**src/rtl/arb_mux_pkg.sv**
```systemverilog
// Shared types and helpers for the arbitrated channel multiplexer.
package arb_pkg;

    // Selection FSM: IDLE arbitrates every beat, LOCK holds one owner until end-of-packet.
    typedef enum logic {
        ARB_IDLE = 1'b0,
        ARB_LOCK = 1'b1
    } arb_state_e;

    // Index of the lowest set bit of a (nominally one-hot) vector of up to 32 lanes.
    // Callers zero-extend their vector and truncate the result to their index width.
    function automatic logic [4:0] oh2idx(input logic [31:0] oh);
        oh2idx = '0;
        for (int i = 31; i >= 0; i--) begin
            if (oh[i]) oh2idx = 5'(i);
        end
    endfunction

endpackage

```
**src/rtl/arb_mux_if.sv**
```systemverilog
// Handshake bundle for arb_mux: per-channel inputs, arbiter req/gnt and the output stream.
interface arb_mux_if #(
    parameter int WIDTH = 4,
    parameter int DW    = 32
) ();
    localparam int SW = $clog2(WIDTH);

    logic [WIDTH-1:0]    in_vld;
    logic [WIDTH*DW-1:0] in_data;
    logic [WIDTH-1:0]    in_last;
    logic [WIDTH-1:0]    in_rdy;
    logic [WIDTH-1:0]    arb_req;
    logic [WIDTH-1:0]    arb_gnt;
    logic                out_vld;
    logic [DW-1:0]       out_data;
    logic                out_last;
    logic [SW-1:0]       out_src;
    logic                out_rdy;

    // Mux side
    modport slave (
        input  in_vld, in_data, in_last, arb_gnt, out_rdy,
        output in_rdy, arb_req, out_vld, out_data, out_last, out_src
    );

    // Channel sources, arbiter and downstream sink side
    modport master (
        output in_vld, in_data, in_last, arb_gnt, out_rdy,
        input  in_rdy, arb_req, out_vld, out_data, out_last, out_src
    );
endinterface

```
**src/rtl/arb_mux_skid.sv**
```systemverilog
// Two-entry FIFO between the channel select and the output stream.
// Space is derived from the registered count only, so downstream ready
// never reaches the input side combinationally.
module arb_mux_skid #(
    parameter int PW = 8
) (
    input  logic          clk,
    input  logic          rst,
    input  logic          push,
    input  logic [PW-1:0] push_data,
    input  logic          rdy,
    output logic          space,
    output logic          vld,
    output logic [PW-1:0] head
);
    logic [PW-1:0] mem [2];
    logic          wr_ptr;
    logic          rd_ptr;
    logic [1:0]    count;
    logic          pop;

    assign space = (count < 2'd2);
    assign vld   = (count != 2'd0);
    assign pop   = vld & rdy;
    // Head is forced to zero when empty so the output fields read zero after reset.
    assign head  = vld ? mem[rd_ptr] : '0;

    // Pointer and occupancy tracking; push+pop together leaves count unchanged
    always_ff @(posedge clk or posedge rst) begin
        if (rst) begin
            wr_ptr <= 1'b0;
            rd_ptr <= 1'b0;
            count  <= 2'd0;
        end else begin
            if (push) wr_ptr <= ~wr_ptr;
            if (pop)  rd_ptr <= ~rd_ptr;
            case ({push, pop})
                2'b10:   count <= count + 2'd1;
                2'b01:   count <= count - 2'd1;
                default: count <= count;
            endcase
        end
    end

    // Payload storage; contents are don't-care until written
    always_ff @(posedge clk) begin
        if (push) mem[wr_ptr] <= push_data;
    end
endmodule

```
**src/rtl/arb_mux.sv**
```systemverilog
// Arbitrated channel multiplexer downstream of a round-robin arbiter.
// Presents requests to the arbiter, takes its one-hot grant in the same cycle,
// and pushes the granted beat tagged with its channel index into a 2-entry buffer.
// Build option ARB_MUX_LOCK_EN: when defined, a multi-beat packet holds the
// selection until its last beat; otherwise every beat is arbitrated on its own.
module arb_mux
    import arb_pkg::*;
#(
    parameter int WIDTH = 4,
    parameter int DW    = 32
) (
    input logic      clk,
    input logic      rst,
    arb_mux_if.slave bus
);
    localparam int SW = $clog2(WIDTH);
    localparam int PW = DW + 1 + SW;

    logic             space;
    logic             out_vld_w;
    logic [WIDTH-1:0] cand;
    logic [WIDTH-1:0] req;
    logic [WIDTH-1:0] rdy;
    logic [SW-1:0]    sel;
    logic [DW-1:0]    pdata;
    logic             plast;
    logic             push;
    logic [PW-1:0]    head;
`ifdef ARB_MUX_LOCK_EN
    arb_state_e    state_q, state_d;
    logic [SW-1:0] owner_q, owner_d;
`endif

    // Arbiter request: only when a beat could actually be taken, so the arbiter
    // never rotates priority without a transfer. Kept apart from the grant path.
    always_comb begin
        req = bus.in_vld & {WIDTH{space}};
`ifdef ARB_MUX_LOCK_EN
        if (state_q == ARB_LOCK) req = '0;
`endif
        if (rst) req = '0;
    end

    // Accept: lowest valid granted channel in IDLE, or the locked owner in LOCK
    always_comb begin
        cand = bus.arb_gnt & bus.in_vld & {WIDTH{space}};
        rdy  = cand & (~cand + WIDTH'(1));
`ifdef ARB_MUX_LOCK_EN
        if (state_q == ARB_LOCK) begin
            rdy          = '0;
            rdy[owner_q] = bus.in_vld[owner_q] & space;
        end
`endif
        if (rst) rdy = '0;
    end

    assign bus.arb_req = req;
    assign bus.in_rdy  = rdy;
    assign push        = |rdy;
    assign sel         = SW'(oh2idx(32'(rdy)));

    // Steer the accepted channel's payload and end-of-packet flag
    always_comb begin
        pdata = '0;
        plast = 1'b0;
        for (int i = 0; i < WIDTH; i++) begin
            if (rdy[i]) begin
                pdata = bus.in_data[i*DW +: DW];
                plast = bus.in_last[i];
            end
        end
    end

`ifdef ARB_MUX_LOCK_EN
    // Lock state and packet owner
    always_ff @(posedge clk or posedge rst) begin
        if (rst) begin
            state_q <= ARB_IDLE;
            owner_q <= '0;
        end else begin
            state_q <= state_d;
            owner_q <= owner_d;
        end
    end

    // Lock on a non-final beat taken in IDLE, release on the owner's final beat
    always_comb begin
        state_d = state_q;
        owner_d = owner_q;
        if (push) begin
            case (state_q)
                ARB_IDLE: if (!plast) begin
                    state_d = ARB_LOCK;
                    owner_d = sel;
                end
                ARB_LOCK: if (plast) state_d = ARB_IDLE;
                default:  state_d = ARB_IDLE;
            endcase
        end
    end
`endif

    arb_mux_skid #(.PW(PW)) u_skid (
        .clk       (clk),
        .rst       (rst),
        .push      (push),
        .push_data ({pdata, plast, sel}),
        .rdy       (bus.out_rdy),
        .space     (space),
        .vld       (out_vld_w),
        .head      (head)
    );

    assign bus.out_vld = out_vld_w;
    assign {bus.out_data, bus.out_last, bus.out_src} = head;
endmodule

```
**src/flat_wrapper.sv**
```systemverilog
// flat-port wrapper written by rule: the top's interface ports become plain ports
module arb_mux_flat import arb_pkg::*;
#(
    parameter int WIDTH = 4,
    parameter int DW    = 32
)
  (clk, rst, bus_in_vld, bus_in_data, bus_in_last, bus_arb_gnt, bus_out_rdy, bus_in_rdy, bus_arb_req, bus_out_vld, bus_out_data, bus_out_last, bus_out_src);
  arb_mux_if #(.WIDTH(WIDTH), .DW(DW)) bus_i ();
  input logic clk;
  input logic rst;
  input wire logic [$bits(bus_i.in_vld)-1:0] bus_in_vld;
  input wire logic [$bits(bus_i.in_data)-1:0] bus_in_data;
  input wire logic [$bits(bus_i.in_last)-1:0] bus_in_last;
  input wire logic [$bits(bus_i.arb_gnt)-1:0] bus_arb_gnt;
  input wire logic [$bits(bus_i.out_rdy)-1:0] bus_out_rdy;
  output wire logic [$bits(bus_i.in_rdy)-1:0] bus_in_rdy;
  output wire logic [$bits(bus_i.arb_req)-1:0] bus_arb_req;
  output wire logic [$bits(bus_i.out_vld)-1:0] bus_out_vld;
  output wire logic [$bits(bus_i.out_data)-1:0] bus_out_data;
  output wire logic [$bits(bus_i.out_last)-1:0] bus_out_last;
  output wire logic [$bits(bus_i.out_src)-1:0] bus_out_src;
  assign bus_i.in_vld = bus_in_vld;
  assign bus_i.in_data = bus_in_data;
  assign bus_i.in_last = bus_in_last;
  assign bus_i.arb_gnt = bus_arb_gnt;
  assign bus_i.out_rdy = bus_out_rdy;
  assign bus_in_rdy = bus_i.in_rdy;
  assign bus_arb_req = bus_i.arb_req;
  assign bus_out_vld = bus_i.out_vld;
  assign bus_out_data = bus_i.out_data;
  assign bus_out_last = bus_i.out_last;
  assign bus_out_src = bus_i.out_src;
  arb_mux #(.WIDTH(WIDTH), .DW(DW)) u_core (.clk(clk), .rst(rst), .bus(bus_i));
endmodule
```
**config.mk**
```make
export PLATFORM = asap7
export DESIGN_NAME = arb_mux_flat
export DESIGN_NICKNAME = d
export VERILOG_FILES = /design/src/rtl/arb_mux_pkg.sv /design/src/rtl/arb_mux_if.sv /design/src/rtl/arb_mux_skid.sv /design/src/rtl/arb_mux.sv /design/src/flat_wrapper.sv
export SDC_FILE = /design/constraint.sdc
export NUM_CORES = 1
export LEC_CHECK = 0
export ABC_AREA = 1
export BUFFER_PORTS_ARGS = -buffer_cell BUFx2_ASAP7_75t_R
export CORE_AREA = 1.2 1.2 13.5 13.7
export CORNER = TC
export DETAILED_ROUTE_END_ITERATION = 8
export DIE_AREA = 0 0 14.7 14.9
export GPL_TIMING_DRIVEN = 1
export PLACE_DENSITY = 0.84
export SETUP_SLACK_MARGIN = 2.0
export SLEW_MARGIN = 20
export SYNTH_ARGS = -nofsm -noshare
export SYNTH_HDL_FRONTEND = slang
export SYNTH_SLANG_ARGS = --single-unit
```
**constraint.sdc**
```tcl
# times in ps, capacitances in fF
create_clock -name clk -period 505 [get_ports clk]
set_input_delay 101 -clock clk [delete_from_list [all_inputs] [get_ports clk]]
set_output_delay 101 -clock clk [all_outputs]
set_load 1 [all_outputs]
```
After elaboration in Yosys (flattened, before gate mapping)
Memories as Yosys holds them, arrays and structs flattened. Index checks and enable logic that the tools add are counted.

Output and inout bits: 44. Flip-flop bits (word level): 4. Bits in writable memories: 70. Memories kept: 1. Latch bits: 0. Input bits: 143. Memory bits (read-only): 0.

Memory list: u_core.u_skid.mem (depth 2, width 35, rd ports 1, clocked after memory_dff 0, write ports 1, RTL line arb_mux_skid.sv:16) `logic [PW-1:0] mem [2];`.

$mul: 0. Magnitude comparators: 1. Bitwise operators: 8. Divide/modulo/power cells: 0. Equal/unequal tests: 2. Add/sub/neg operators: 3. Reductions and logical operators: 3. Mux-type cells: 18. Shift operators: 0.

Operators by type and width (number): two-way mux 32 bit (4); two-way mux 35 bit (1); AND 4 bit (4); two-way mux 2 bit (4); two-way mux 4 bit (2); two-way mux 1 bit (6); adder 4 x 1 -> 4 bit, second input constant (1); inverter 4 bit (1); case mux 2 bit (2 select lines) (1); nonzero test 2 bit (2); OR reduction 4 bit (1); adder 2 x 1 -> 2 bit, second input constant (1); == test 2 x 1 -> 1 bit, second input constant (1); == test 2 bit, second input constant (1); less-than comparator 2 bit, second input constant (1); inverter 1 bit (2); subtractor 2 x 1 -> 2 bit, second input constant (1); AND 1 bit (1).

Depth between registers and ports, before layout
Gate-level depths: netlist of the first run.

Depth after elaboration: 10. Gate-level depth with buffers: 10. Depth with buffers taken out: 8.

By module
Synthesis of the first run repeated with hierarchy kept, for this count alone.

Cells, all modules: 621. Area, all modules: 88.559 um2.

By module, submodules not included: arb_mux_skid (area each 48.785 um2, times used 1, sequential area each 21.928 um2, cells each 369); arb_mux (area each 39.774 um2, times used 1, sequential area each 0.000 um2, cells each 252).

Worst setup path before layout of the first run
Ideal clock, no wire load.

Kind: in2out. Start point: in rst. End point: out bus_in_rdy[3]. Stages on the path: 6. Path buffers: 1. Arrival time: 236.9 ps. Path slack: 167.1 ps. Required time: 404.0 ps. Cells stage by stage: INVx4 -> NAND3x2 -> NOR2x1 -> NAND2x1 -> BUFx3 -> INVx1.

Cells in the longest elaborated chain, start to end: 1.

RTL lines: start: declaration (RTL line flat_wrapper.sv:10) `input logic rst;`; two-way mux 4 bit (RTL line arb_mux.sv:54) `if (rst) rdy = '0;`; end: declaration (RTL line flat_wrapper.sv:16) `output wire logic [$bits(bus_i.in_rdy)-1:0] bus_in_rdy;`.

Every way passes these cells.

Final worst setup path of the first run
Start point: reg u_core.u_skid.count[0]. End point: out bus_out_last.

Cells in the longest elaborated chain, start to end: 2.

RTL lines: start: declaration (RTL line arb_mux_skid.sv:19) `logic [1:0] count;`; start signal: assignment (RTL line arb_mux_skid.sv:38) `2'b10: count <= count + 2'd1;`; start signal: assignment (RTL line arb_mux_skid.sv:39) `2'b01: count <= count - 2'd1;`; start signal: assignment (RTL line arb_mux_skid.sv:40) `default: count <= count;`; nonzero test 2 bit (RTL line arb_mux_skid.sv:23) `assign vld = (count != 2'd0);`; two-way mux 35 bit (RTL line arb_mux_skid.sv:26) `assign head = vld ? mem[rd_ptr] : '0;`; end: declaration (RTL line flat_wrapper.sv:20) `output wire logic [$bits(bus_i.out_last)-1:0] bus_out_last;`.

Every way passes these cells.

==> flow_summary.toml, run 1 <==
[route]
ant_nets = 0
routed-via-count = 6065
detail_route.iter0.violations = 76
drc_viols = 0
firstDrtPassIters = 4
drt-total-wl_um = 1660
wire_per_inst_um = 1.70
vias_per_cell = 6.20

[floorplan]
die_w_um = 14.7
die_area_um2 = 219
core.rowCount = 45
io-pin-count = 187
initial_utilization = 0.545
floorplan.core_area_um2 = 149
die-height_um = 14.9

[synth]
syn_area_per_cell_um2 = 0.115
number_of_storage_elements_in_the_synthesis_netlist = 74
yosys.area_share.xor_xnor = 0.00593
synthesized_area_fraction_occupied_by_adder_cells = 0
postSynth.asyncResetShare = 0.0541
synth_comb_area_leader = "simple AND/OR/NAND/NOR gates"
synth-seq-area-share = 0.270
synth_cell_types = 28
syn_inst = 706
post_synth_instance_area_um2 = 81.2
synth.top_cell.area_share = 0.251
count_of_warnings_emitted_by_yosys = 1
postSynth.topFlopCell = "DFFHQNx1_ASAP7_75t_R"
ys_top_cells_by_area = "DFFHQNx1_ASAP7_75t_R (25%), NAND2x1_ASAP7_75t_R (21%), OAI21x1_ASAP7_75t_R (20%), NAND2x2_ASAP7_75t_R (9.0%), INVx1_ASAP7_75t_R (7.6%)"
synth_simple_gate_area_frac = 0.325
synth_area_leader_cell = "DFFHQNx1_ASAP7_75t_R"
synth_compound_area_frac = 0.259

[sta]
tightest_slew_ps = 137
timing.setup.tns_ps = 0
finalHoldViolCount = 0
clock_tree_skew_after_final_layout_ps = 4.86
post-route-period-util = 0.869
layout_setup_ws_ps = 66.3
drv_slew = 0
grt_setup_unrepaired = "no"
setup_viol = 0
minimum_period_implied_by_the_final_worst_setup_slack_ps = 439
clock.fmax_ghz = 2.28
relSlewSlack = 0.573

[global_route]
grt_first_pass_wirelength_um = 2700
grt_overflow = 0
grtUsageTotal = 0.0956
largest_net_degree_at_the_start_of_global_routing = 37
grt_pass1_vias = 6004

[placed_design]
detailedPlace.worstSlack_ps = 114
portBuffers = 186
placedInstanceArea_um2 = 94.3
hpwl_um = 1300
routabilityCongestion = 0.531

[power_and_ir_drop]
power.static_leakage_nw = 84.9
p_clk_frac = 0.106
power.density_cell_area_nw_per_um2 = 11500
internal_power_w = 0.000670
power.net_switching_w = 0.000431
combinationalPowerShare = 0.543
p_seq_frac = 0.351
switching_power_share_of_the_total = 0.392
peakVddDrop_mv = 3.19

[cts]
clock_tree.htree_level_count = 3
cts_tree = "built"
post_cts.repair.setup_buffers = 0
clkLatencyLatePin_ps = 64
clock_buffer_count_from_cts = 9
clock_tree.buffer_depth = 2
postCtsHoldBufs = 0
clk_pin_slew_ps = 25
cts_resized = 0
ctsRootBufferMaster = "BUFx4_ASAP7_75t_R"
cts_num_sinks = 74

[setup_path]
slowest_delay_ps = 72
worstPathCellList = "AND2x2, INVx1, BUFx3, OA211x2, BUFx2"
critical_path_peak_fanout = 21
crit_required_ps = 404
critPathCaptureType = "primary output"
start_kind = "flip-flop"
timing.setup.critical_path_class = "reg2out"
critical_path.top_delay_family = "buffers and inverters"
worstPathArrival_ps = 338
slowest_stage = "DFFASRHQNx1_ASAP7_75t_R"
critical_path_buf_inv_count = 3

[cells_and_area]
n_fill_cell = 862
area_taken_by_flip_flops_and_latches_um2 = 21.9
nets = 1026
drive_above_1_share = 0.360
area.growth.synth_to_final_pct = 18.3
post-route-cell-area_um2 = 96.0
multi_input_gate_area_um2 = 47.9
num_antenna_cells = 0
post-route-util = 0.645

[outcome]
status = "complete, no violations"

[job]
max_cap_violations = 0

[worst_hold_path]
holdCritPathClass = "in2async"
power groups by stage:
| stage | clock network, W | logic, W | registers, W |
|---|---|---|---|
| detailed placement | 0 | 0.000601 | 0.000396 |
| global route | 0.000124 | 0.000632 | 0.000391 |
| CTS | 0.000119 | 0.000603 | 0.000387 |
| finish | 0.000117 | 0.000598 | 0.000386 |
| floorplan | 0 | 0.000510 | 0.000389 |
| global placement | 0 | 0.000596 | 0.000394 |
through the flow:
stage          cells  hold slack, ps  total power (W)
5_1_grt          978            40.4          0.00115
2_1_floorplan    709            50.2         0.000898
4_1_cts          978            42.4          0.00111
3_3_place_gp     962            51.8         0.000991
6_report         978            44.7          0.00110
3_5_place_dp     962            52.8         0.000997
Yosys cell counts (2+ instances only):
cell and count:
OAI21x1_ASAP7_75t_R 139, AOI21x1_ASAP7_75t_R 5, NAND2x2_ASAP7_75t_R 50, BUFx12f_ASAP7_75t_R 6, INVx3_ASAP7_75t_R 2, INVx1_ASAP7_75t_R 141, NOR2x2_ASAP7_75t_R 2, NAND2x1_ASAP7_75t_R 193
XNOR2x2_ASAP7_75t_R 2, NOR2x1_ASAP7_75t_R 6, BUFx6f_ASAP7_75t_R 9, DFFASRHQNx1_ASAP7_75t_R 4, BUFx2_ASAP7_75t_R 17, DFFHQNx1_ASAP7_75t_R 70, OA211x2_ASAP7_75t_R 35, NAND3x1_ASAP7_75t_R 2
AND2x2_ASAP7_75t_R 3, AND3x1_ASAP7_75t_R 3, BUFx3_ASAP7_75t_R 8
per-layer routing:
metal	up-vias	track usage	routed length (um)
M7	-	0	0
M6	0	0	0
M5	0	0.0491	121
M4	123	0.0338	177
M3	338	0.191	810
M2	3096	0.193	552
M1	2508	-	-
path summary, 6_finish.rpt:
path / endpoint / slack (ps) / from / cells past startpoint
setup / recovery: bus_out_last / 66 / u_core.u_skid.count[0] / 5
setup reg to reg: u_core.u_skid.mem[1][19] / 145 / u_core.u_skid.count[1] / 9
max in group asynchronous: u_core.u_skid.count[0] / 440 / rst / 2
hold / removal: u_core.u_skid.count[1] / 45 / rst / 2
hold reg to reg: u_core.u_skid.mem[1][0] / 52 / u_core.u_skid.mem[1][0] / 1
min in group clk: u_core.u_skid.mem[1][0] / 52 / u_core.u_skid.mem[1][0] / 1
sequential cells by signal, indices dropped and copies added, names as in the netlist:
signal,count
u_core.u_skid.rd_ptr,1
u_core.u_skid.wr_ptr,1
u_core.u_skid.mem,70
u_core.u_skid.count,2
cells by family (layout without fill, tap and decap cells):
group / count (synthesis) / count (layout)
flops: 74 / 74
compound gates: 181 / 181
xor+xnor: 3 / 3
simple gates: 262 / 262
other cells: 1 / 4
buf+inv: 185 / 364
cells in the final DEF, fill, tap and decap left out:
master | Yosys | final
INVx1_ASAP7_75t_R | 141 | 141
NOR2x1_ASAP7_75t_R | 6 | 6
BUFx4f_ASAP7_75t_R | 0 | 1
TIEHIx1_ASAP7_75t_R | 1 | 4
AOI21x1_ASAP7_75t_R | 5 | 5
INVx2_ASAP7_75t_R | 1 | 1
NAND3x1_ASAP7_75t_R | 2 | 2
AND2x4_ASAP7_75t_R | 1 | 1
AND4x2_ASAP7_75t_R | 1 | 1
XNOR2x2_ASAP7_75t_R | 2 | 2
BUFx10_ASAP7_75t_R | 0 | 2
OA211x2_ASAP7_75t_R | 35 | 35
DFFHQNx1_ASAP7_75t_R | 70 | 70
BUFx6f_ASAP7_75t_R | 9 | 2
AO21x1_ASAP7_75t_R | 1 | 1
BUFx2_ASAP7_75t_R | 17 | 189
DFFASRHQNx1_ASAP7_75t_R | 4 | 4
XOR2x2_ASAP7_75t_R | 1 | 1
AND2x2_ASAP7_75t_R | 3 | 3
AO21x2_ASAP7_75t_R | 1 | 1
BUFx3_ASAP7_75t_R | 8 | 15
INVx3_ASAP7_75t_R | 2 | 3
NOR2x2_ASAP7_75t_R | 2 | 2
NAND2x1_ASAP7_75t_R | 193 | 193
AND3x1_ASAP7_75t_R | 3 | 3
BUFx4_ASAP7_75t_R | 0 | 9
OAI21x1_ASAP7_75t_R | 139 | 139
INVx4_ASAP7_75t_R | 1 | 1
NAND2x2_ASAP7_75t_R | 50 | 50
NAND3x2_ASAP7_75t_R | 1 | 1
area by class of cell:
class / count / area share
Tap cell: 90 / 0.0273
Tie cell: 4 / 0.00182
Clock inverter: 1 / 0.000759
Sequential cell: 74 / 0.228
Inverter: 145 / 0.0673
Multi-Input combinational cell: 446 / 0.499
Clock buffer: 15 / 0.0173
Timing Repair Buffer: 203 / 0.158
Note: power is estimated with default switching activity, not from simulation.
==> inputs of run 2 (changes only) <==
--- a/config.mk
+++ b/config.mk
@@ -7,10 +7,10 @@
 export LEC_CHECK = 0
 export ABC_AREA = 1
 export BUFFER_PORTS_ARGS = -buffer_cell BUFx2_ASAP7_75t_R
-export CORE_AREA = 1.2 1.2 13.5 13.7
+export CORE_AREA = 0.5 0.5 12.8 13
 export CORNER = TC
 export DETAILED_ROUTE_END_ITERATION = 8
-export DIE_AREA = 0 0 14.7 14.9
+export DIE_AREA = 0 0 13.3 13.5
 export GPL_TIMING_DRIVEN = 1
 export PLACE_DENSITY = 0.84
 export SETUP_SLACK_MARGIN = 2.0
==> flow_summary.toml, run 2 (synthesis gave the netlist of run 1 again) <==
[global_route]
grt_first_pass_wirelength_um = 2540
grt_overflow = 0
grtUsageTotal = 0.110
grt_pass1_vias = 6011
largest_net_degree_at_the_start_of_global_routing = 39

[cts]
postCtsHoldBufs = 0
clkLatencyLatePin_ps = 63
clock_buffer_count_from_cts = 9
clock_tree.htree_level_count = 3
post_cts.repair.setup_buffers = 0
cts_resized = 0
clock_tree.buffer_depth = 2
cts_num_sinks = 74
clk_pin_slew_ps = 23
ctsRootBufferMaster = "BUFx4_ASAP7_75t_R"
cts_tree = "built"

[route]
routedLengthm2_um = 525
ant_nets = 0
wire_per_inst_um = 1.56
routed-via-count = 6023
drc_viols = 0
vias_per_cell = 6.13
wl_m3_um = 780
firstDrtPassIters = 2
detail_route.iter0.violations = 71
dr_wl_m4_um = 144
drt-total-wl_um = 1540

[setup_path]
critical_path_peak_fanout = 20
slowest_stage = "DFFASRHQNx1_ASAP7_75t_R"
slowest_delay_ps = 71
critical_path_buf_inv_count = 3
stages_on_the_worst_setup_path = 5
crit-reg2reg-launch = "u_core.u_skid.count[1]"
flop2flop_setup_slack_ps = 172
crit_required_ps = 404
rr_endpoint = "u_core.u_skid.mem[1][20]"
critical_path.top_delay_family = "buffers and inverters"
timing.setup.critical_path_class = "reg2out"
r2r_cells = 9
worstPathCellList = "AND2x2, INVx1, BUFx6f, OA211x2, BUFx2"
worstPathArrival_ps = 323
critPathCaptureType = "primary output"
start_kind = "flip-flop"

[power_and_ir_drop]
power.density_cell_area_nw_per_um2 = 11500
power.static_leakage_nw = 85.3
peakVddDrop_mv = 3.55

[placed_design]
placedInstanceArea_um2 = 94.5
placed_cells = 966
portBuffers = 186
routabilityCongestion = 0.548
hpwl_um = 1170

[sta]
clock.fmax_ghz = 2.36
finalHoldViolCount = 0
minimum_period_implied_by_the_final_worst_setup_slack_ps = 424
timing.setup.tns_ps = 0
relSlewSlack = 0.545
post-route-period-util = 0.839
tightest_slew_ps = 146
grt_setup_unrepaired = "no"
drv_slew = 0
setup_viol = 0
clock_tree_skew_after_final_layout_ps = 3.15

[cells_and_area]
area_taken_by_flip_flops_and_latches_um2 = 21.9
commonest_non_fill_non_tap_cell_in_the_layout = "NAND2x1_ASAP7_75t_R"
largest_reg_flops = 70
n_fill_cell = 843
final_cell_mix = "NAND2x1_ASAP7_75t_R (193), BUFx2_ASAP7_75t_R (186), INVx1_ASAP7_75t_R (141)"
multi_input_gate_area_um2 = 47.9
post-route-cell-area_um2 = 96.3
instances_no_fill = 982
area.growth.synth_to_final_pct = 18.6
largest-register = "u_core.u_skid.mem"
num_antenna_cells = 0
drive_above_1_share = 0.362
biggestRegsByFlops = "u_core.u_skid.mem: 70 flops, u_core.u_skid.count: 2 flops"
nets = 1028

[worst_hold_path]
holdCritPathClass = "in2async"

[job]
max_cap_violations = 0

[floorplan]
floorplan.core_area_um2 = 152
core.rowCount = 46
initial_utilization = 0.533
die-height_um = 13.5
die_w_um = 13.3
io-pin-count = 187
die_area_um2 = 180

[outcome]
status = "complete, no violations"
-- run 2: final cells by class --
| type | count | share of cell area |
|---|---|---|
| tap | 92 | 0.0279 |
| tie | 4 | 0.00182 |
| timing repair buffer | 205 | 0.159 |
| multi-input combinational | 446 | 0.498 |
| clock buffer | 14 | 0.0174 |
| sequential | 74 | 0.228 |
| inverter | 145 | 0.0671 |
| clock inverter | 2 | 0.00182 |
-- run 2: how the worst max path moves through the flow --
stage | startpoint | to | slack (ps)
after global routing | u_core.u_skid.count[0] | bus_out_data[17] | 68
after global placement | rst | u_core.u_skid.mem[1][22] | 144
final | u_core.u_skid.count[0] | bus_out_data[15] | 81
after detailed placement | rst | u_core.u_skid.mem[1][17] | 141
after CTS | u_core.u_skid.count[0] | bus_out_src[0] | 81
after floorplan | rst | bus_in_rdy[3] | 167
-- run 2: metrics by stage --
stage	util	worst slack, ps	total power, W	hold WS [ps]
2_1_floorplan	-	167	0.000898	50.2
3_5_place_dp	0.620	141	0.000996	52.1
4_1_cts	0.633	81.0	0.00111	44.6
3_3_place_gp	0.620	144	0.000990	51.6
5_1_grt	0.633	68.1	0.00115	42.9
6_report	0.633	81.2	0.00111	46.4
-- run 2: layer usage --
| layer | vias up | global-route usage | part of all wire |
|---|---|---|---|
| M1 | 2512 | - | - |
| M2 | 3022 | 0.227 | 0.34 |
| M3 | 355 | 0.235 | 0.51 |
| M4 | 134 | 0.0294 | 0.094 |
| M5 | 0 | 0.0400 | 0.055 |
| M6 | 0 | 0 | 0 |
| M7 | - | 0 | 0 |
-- run 2: worst reg2reg max path, delay by kind of cell, from the launching register on --
kind                   cells  stage delay [ps]
buffers and inverters      2              103
DFF                        1               63
and+or+nand+nor            5              116
AOI/OAI and AO/OA          2               38
-- run 2: power breakdown --
group	total (W)	internal, W	switching, W
clock network	0.000124	0.0000613	0.0000629
registers	0.000386	0.000340	0.0000453
logic	0.000599	0.000272	0.000327
total	0.00111	0.000674	0.000435
==> inputs of run 3 (changes only) <==
--- a/config.mk
+++ b/config.mk
@@ -7,12 +7,12 @@
 export LEC_CHECK = 0
 export ABC_AREA = 1
 export BUFFER_PORTS_ARGS = -buffer_cell BUFx2_ASAP7_75t_R
-export CORE_AREA = 0.5 0.5 12.8 13
+export CORE_AREA = 0.5 0.5 13.5 13.7
 export CORNER = TC
 export DETAILED_ROUTE_END_ITERATION = 8
-export DIE_AREA = 0 0 13.3 13.5
+export DIE_AREA = 0 0 14 14.2
 export GPL_TIMING_DRIVEN = 1
-export PLACE_DENSITY = 0.84
+export PLACE_DENSITY = 0.8
 export SETUP_SLACK_MARGIN = 2.0
 export SLEW_MARGIN = 20
 export SYNTH_ARGS = -nofsm -noshare
==> constraint.sdc (replaced) <==
# times in ps, capacitances in fF
create_clock -name clk -period 350 [get_ports clk]
set_input_delay 70 -clock clk [delete_from_list [all_inputs] [get_ports clk]]
set_output_delay 70 -clock clk [all_outputs]
set_load 1 [all_outputs]
==> flow_summary.toml, run 3 (synthesis gave the netlist of run 1 again) <==
[global_route]
grt_first_pass_wirelength_um = 2610
grt_overflow = 0
grt_pass1_vias = 5951
largest_net_degree_at_the_start_of_global_routing = 38
grtUsageTotal = 0.105

[floorplan]
initial_utilization = 0.483
core.rowCount = 48
die-height_um = 14.2
floorplan.core_area_um2 = 168
die_w_um = 14
die_area_um2 = 199
io-pin-count = 187

[cells_and_area]
commonest_non_fill_non_tap_cell_in_the_layout = "NAND2x1_ASAP7_75t_R"
largest_reg_flops = 70
num_antenna_cells = 0
nets = 1041
instances_no_fill = 999
largest-register = "u_core.u_skid.mem"
biggestRegsByFlops = "u_core.u_skid.mem: 70 flops, u_core.u_skid.count: 2 flops"
drive_above_1_share = 0.373
area.growth.synth_to_final_pct = 20.9
final_cell_mix = "NAND2x1_ASAP7_75t_R (193), BUFx2_ASAP7_75t_R (190), INVx1_ASAP7_75t_R (140)"

[sta]
layout_setup_ws_ps = 10.3
grt_setup_unrepaired = "yes"
minimum_period_implied_by_the_final_worst_setup_slack_ps = 340
post-route-period-util = 0.971
relSlewSlack = 0.704
clock_tree_skew_after_final_layout_ps = 4.12
timing.setup.tns_ps = 0
timing.hold.ws_ps = 14.6
clock.fmax_ghz = 2.94
drv_slew = 0
tightest_slew_ps = 94.7
setup_viol = 0
finalHoldViolCount = 0

[power_and_ir_drop]
combinationalPowerShare = 0.560
internal_power_w = 0.00101
power.density_cell_area_nw_per_um2 = 16800
p_clk_frac = 0.102
peakVddDrop_mv = 4.94
power.net_switching_w = 0.000641
power_w = 0.00165
switching_power_share_of_the_total = 0.389
power.static_leakage_nw = 88.1
p_seq_frac = 0.338

[setup_path]
worstPathArrival_ps = 270
stages_on_the_worst_setup_path = 7
crit-reg2reg-launch = "u_core.u_skid.count[1]"
critical_path_buf_inv_count = 4
crit_required_ps = 280
slowest_stage = "DFFASRHQNx1_ASAP7_75t_R"
critical_path.top_delay_family = "buffers and inverters"
critical_path_peak_fanout = 4
rr_endpoint = "u_core.u_skid.mem[0][11]"
start_kind = "flip-flop"
path_common_cell = "BUFx3_ASAP7_75t_R"
timing.setup.critical_path_class = "reg2out"
slowest_delay_ps = 63
r2r_cells = 9
worstPathCellList = "BUFx3, BUFx3, NAND3x2, NOR2x2, NAND2x1, INVx1, BUFx2"
flop2flop_setup_slack_ps = 39
critPathCaptureType = "primary output"

[route]
wire_per_inst_um = 1.66
vias_per_cell = 6.12
drt-total-wl_um = 1660
routedLengthm2_um = 603
dr_wl_m4_um = 159
routed-via-count = 6109
wl_m3_um = 809
detail_route.iter0.violations = 125
ant_nets = 0
firstDrtPassIters = 3
drc_viols = 0

[cts]
clkLatencyLatePin_ps = 63
ctsRootBufferMaster = "BUFx4_ASAP7_75t_R"
clk_pin_slew_ps = 24
cts_num_sinks = 74
clock_buffer_count_from_cts = 9
clock_tree.buffer_depth = 2
clock_tree.htree_level_count = 3
cts_tree = "built"

[worst_hold_path]
holdCritPathClass = "in2async"

[outcome]
status = "complete, no violations"

[placed_design]
placed_cells = 973
detailedPlace.worstSlack_ps = 23.5
hpwl_um = 1220
routabilityCongestion = 0.552
portBuffers = 186

[job]
max_cap_violations = 0
## run 3: cell count changes in the layout (fill, tap and decap cells not counted), moves of 2 or more
cell	delta
BUFx2_ASAP7_75t_R	+4
BUFx3_ASAP7_75t_R	+4
BUFx4f_ASAP7_75t_R	-2
BUFx6f_ASAP7_75t_R	+6
## run 3: layout make-up
class | instances | area, um^2
Clock buffer | 15 | 1.62
Multi-Input combinational cell | 446 | 48.1
Clock inverter | 1 | 0.0729
Timing Repair Buffer | 218 | 17.0
Tap cell | 96 | 2.80
Inverter | 145 | 6.50
Fill cell | 923 | 69.8
Tie cell | 4 | 0.175
Sequential cell | 74 | 21.9
## run 3: worst max-delay path by stage
stage | end | slack [ps] | from
after CTS | bus_in_rdy[3] | 3 | u_core.u_skid.count[1]
after floorplan | bus_in_rdy[3] | 64 | u_core.u_skid.count[1]
final | bus_in_rdy[3] | 10 | u_core.u_skid.count[1]
after global placement | u_core.u_skid.mem[1][22] | 28 | rst
after global routing | bus_in_rdy[3] | 2 | u_core.u_skid.count[1]
after detailed placement | u_core.u_skid.mem[1][25] | 24 | rst
## run 3: power groups by stage
stage	logic, W	registers [W]	clock network [W]
after floorplan	0.000735	0.000561	0
after global placement	0.000866	0.000569	0
after detailed placement	0.000872	0.000570	0
after CTS	0.000902	0.000556	0.000170
after global routing	0.000971	0.000564	0.000178
final	0.000922	0.000557	0.000168
## run 3: metal layers
layer,part of all wire,track usage
M7,0,0
M3,0.49,0.215
M5,0.051,0.0360
M2,0.36,0.226
M6,0,0
M4,0.096,0.0327
## run 3: timing repair
action	CTS	global route
pin swaps	0	3
setup endpoints to repair	35	37
cloned	2	3
setup buffers	3	2
resized for setup	10	18
hold buffers	0	0
## run 3: metrics by stage
| step | instance area, um^2 | utilization |
|---|---|---|
| floorplan | 81.3 | - |
| global placement | 95.0 | 0.565 |
| detailed placement | 95.0 | 0.565 |
| CTS | 97.3 | 0.579 |
| global route | 98.2 | 0.584 |
| finish | 98.2 | 0.584 |
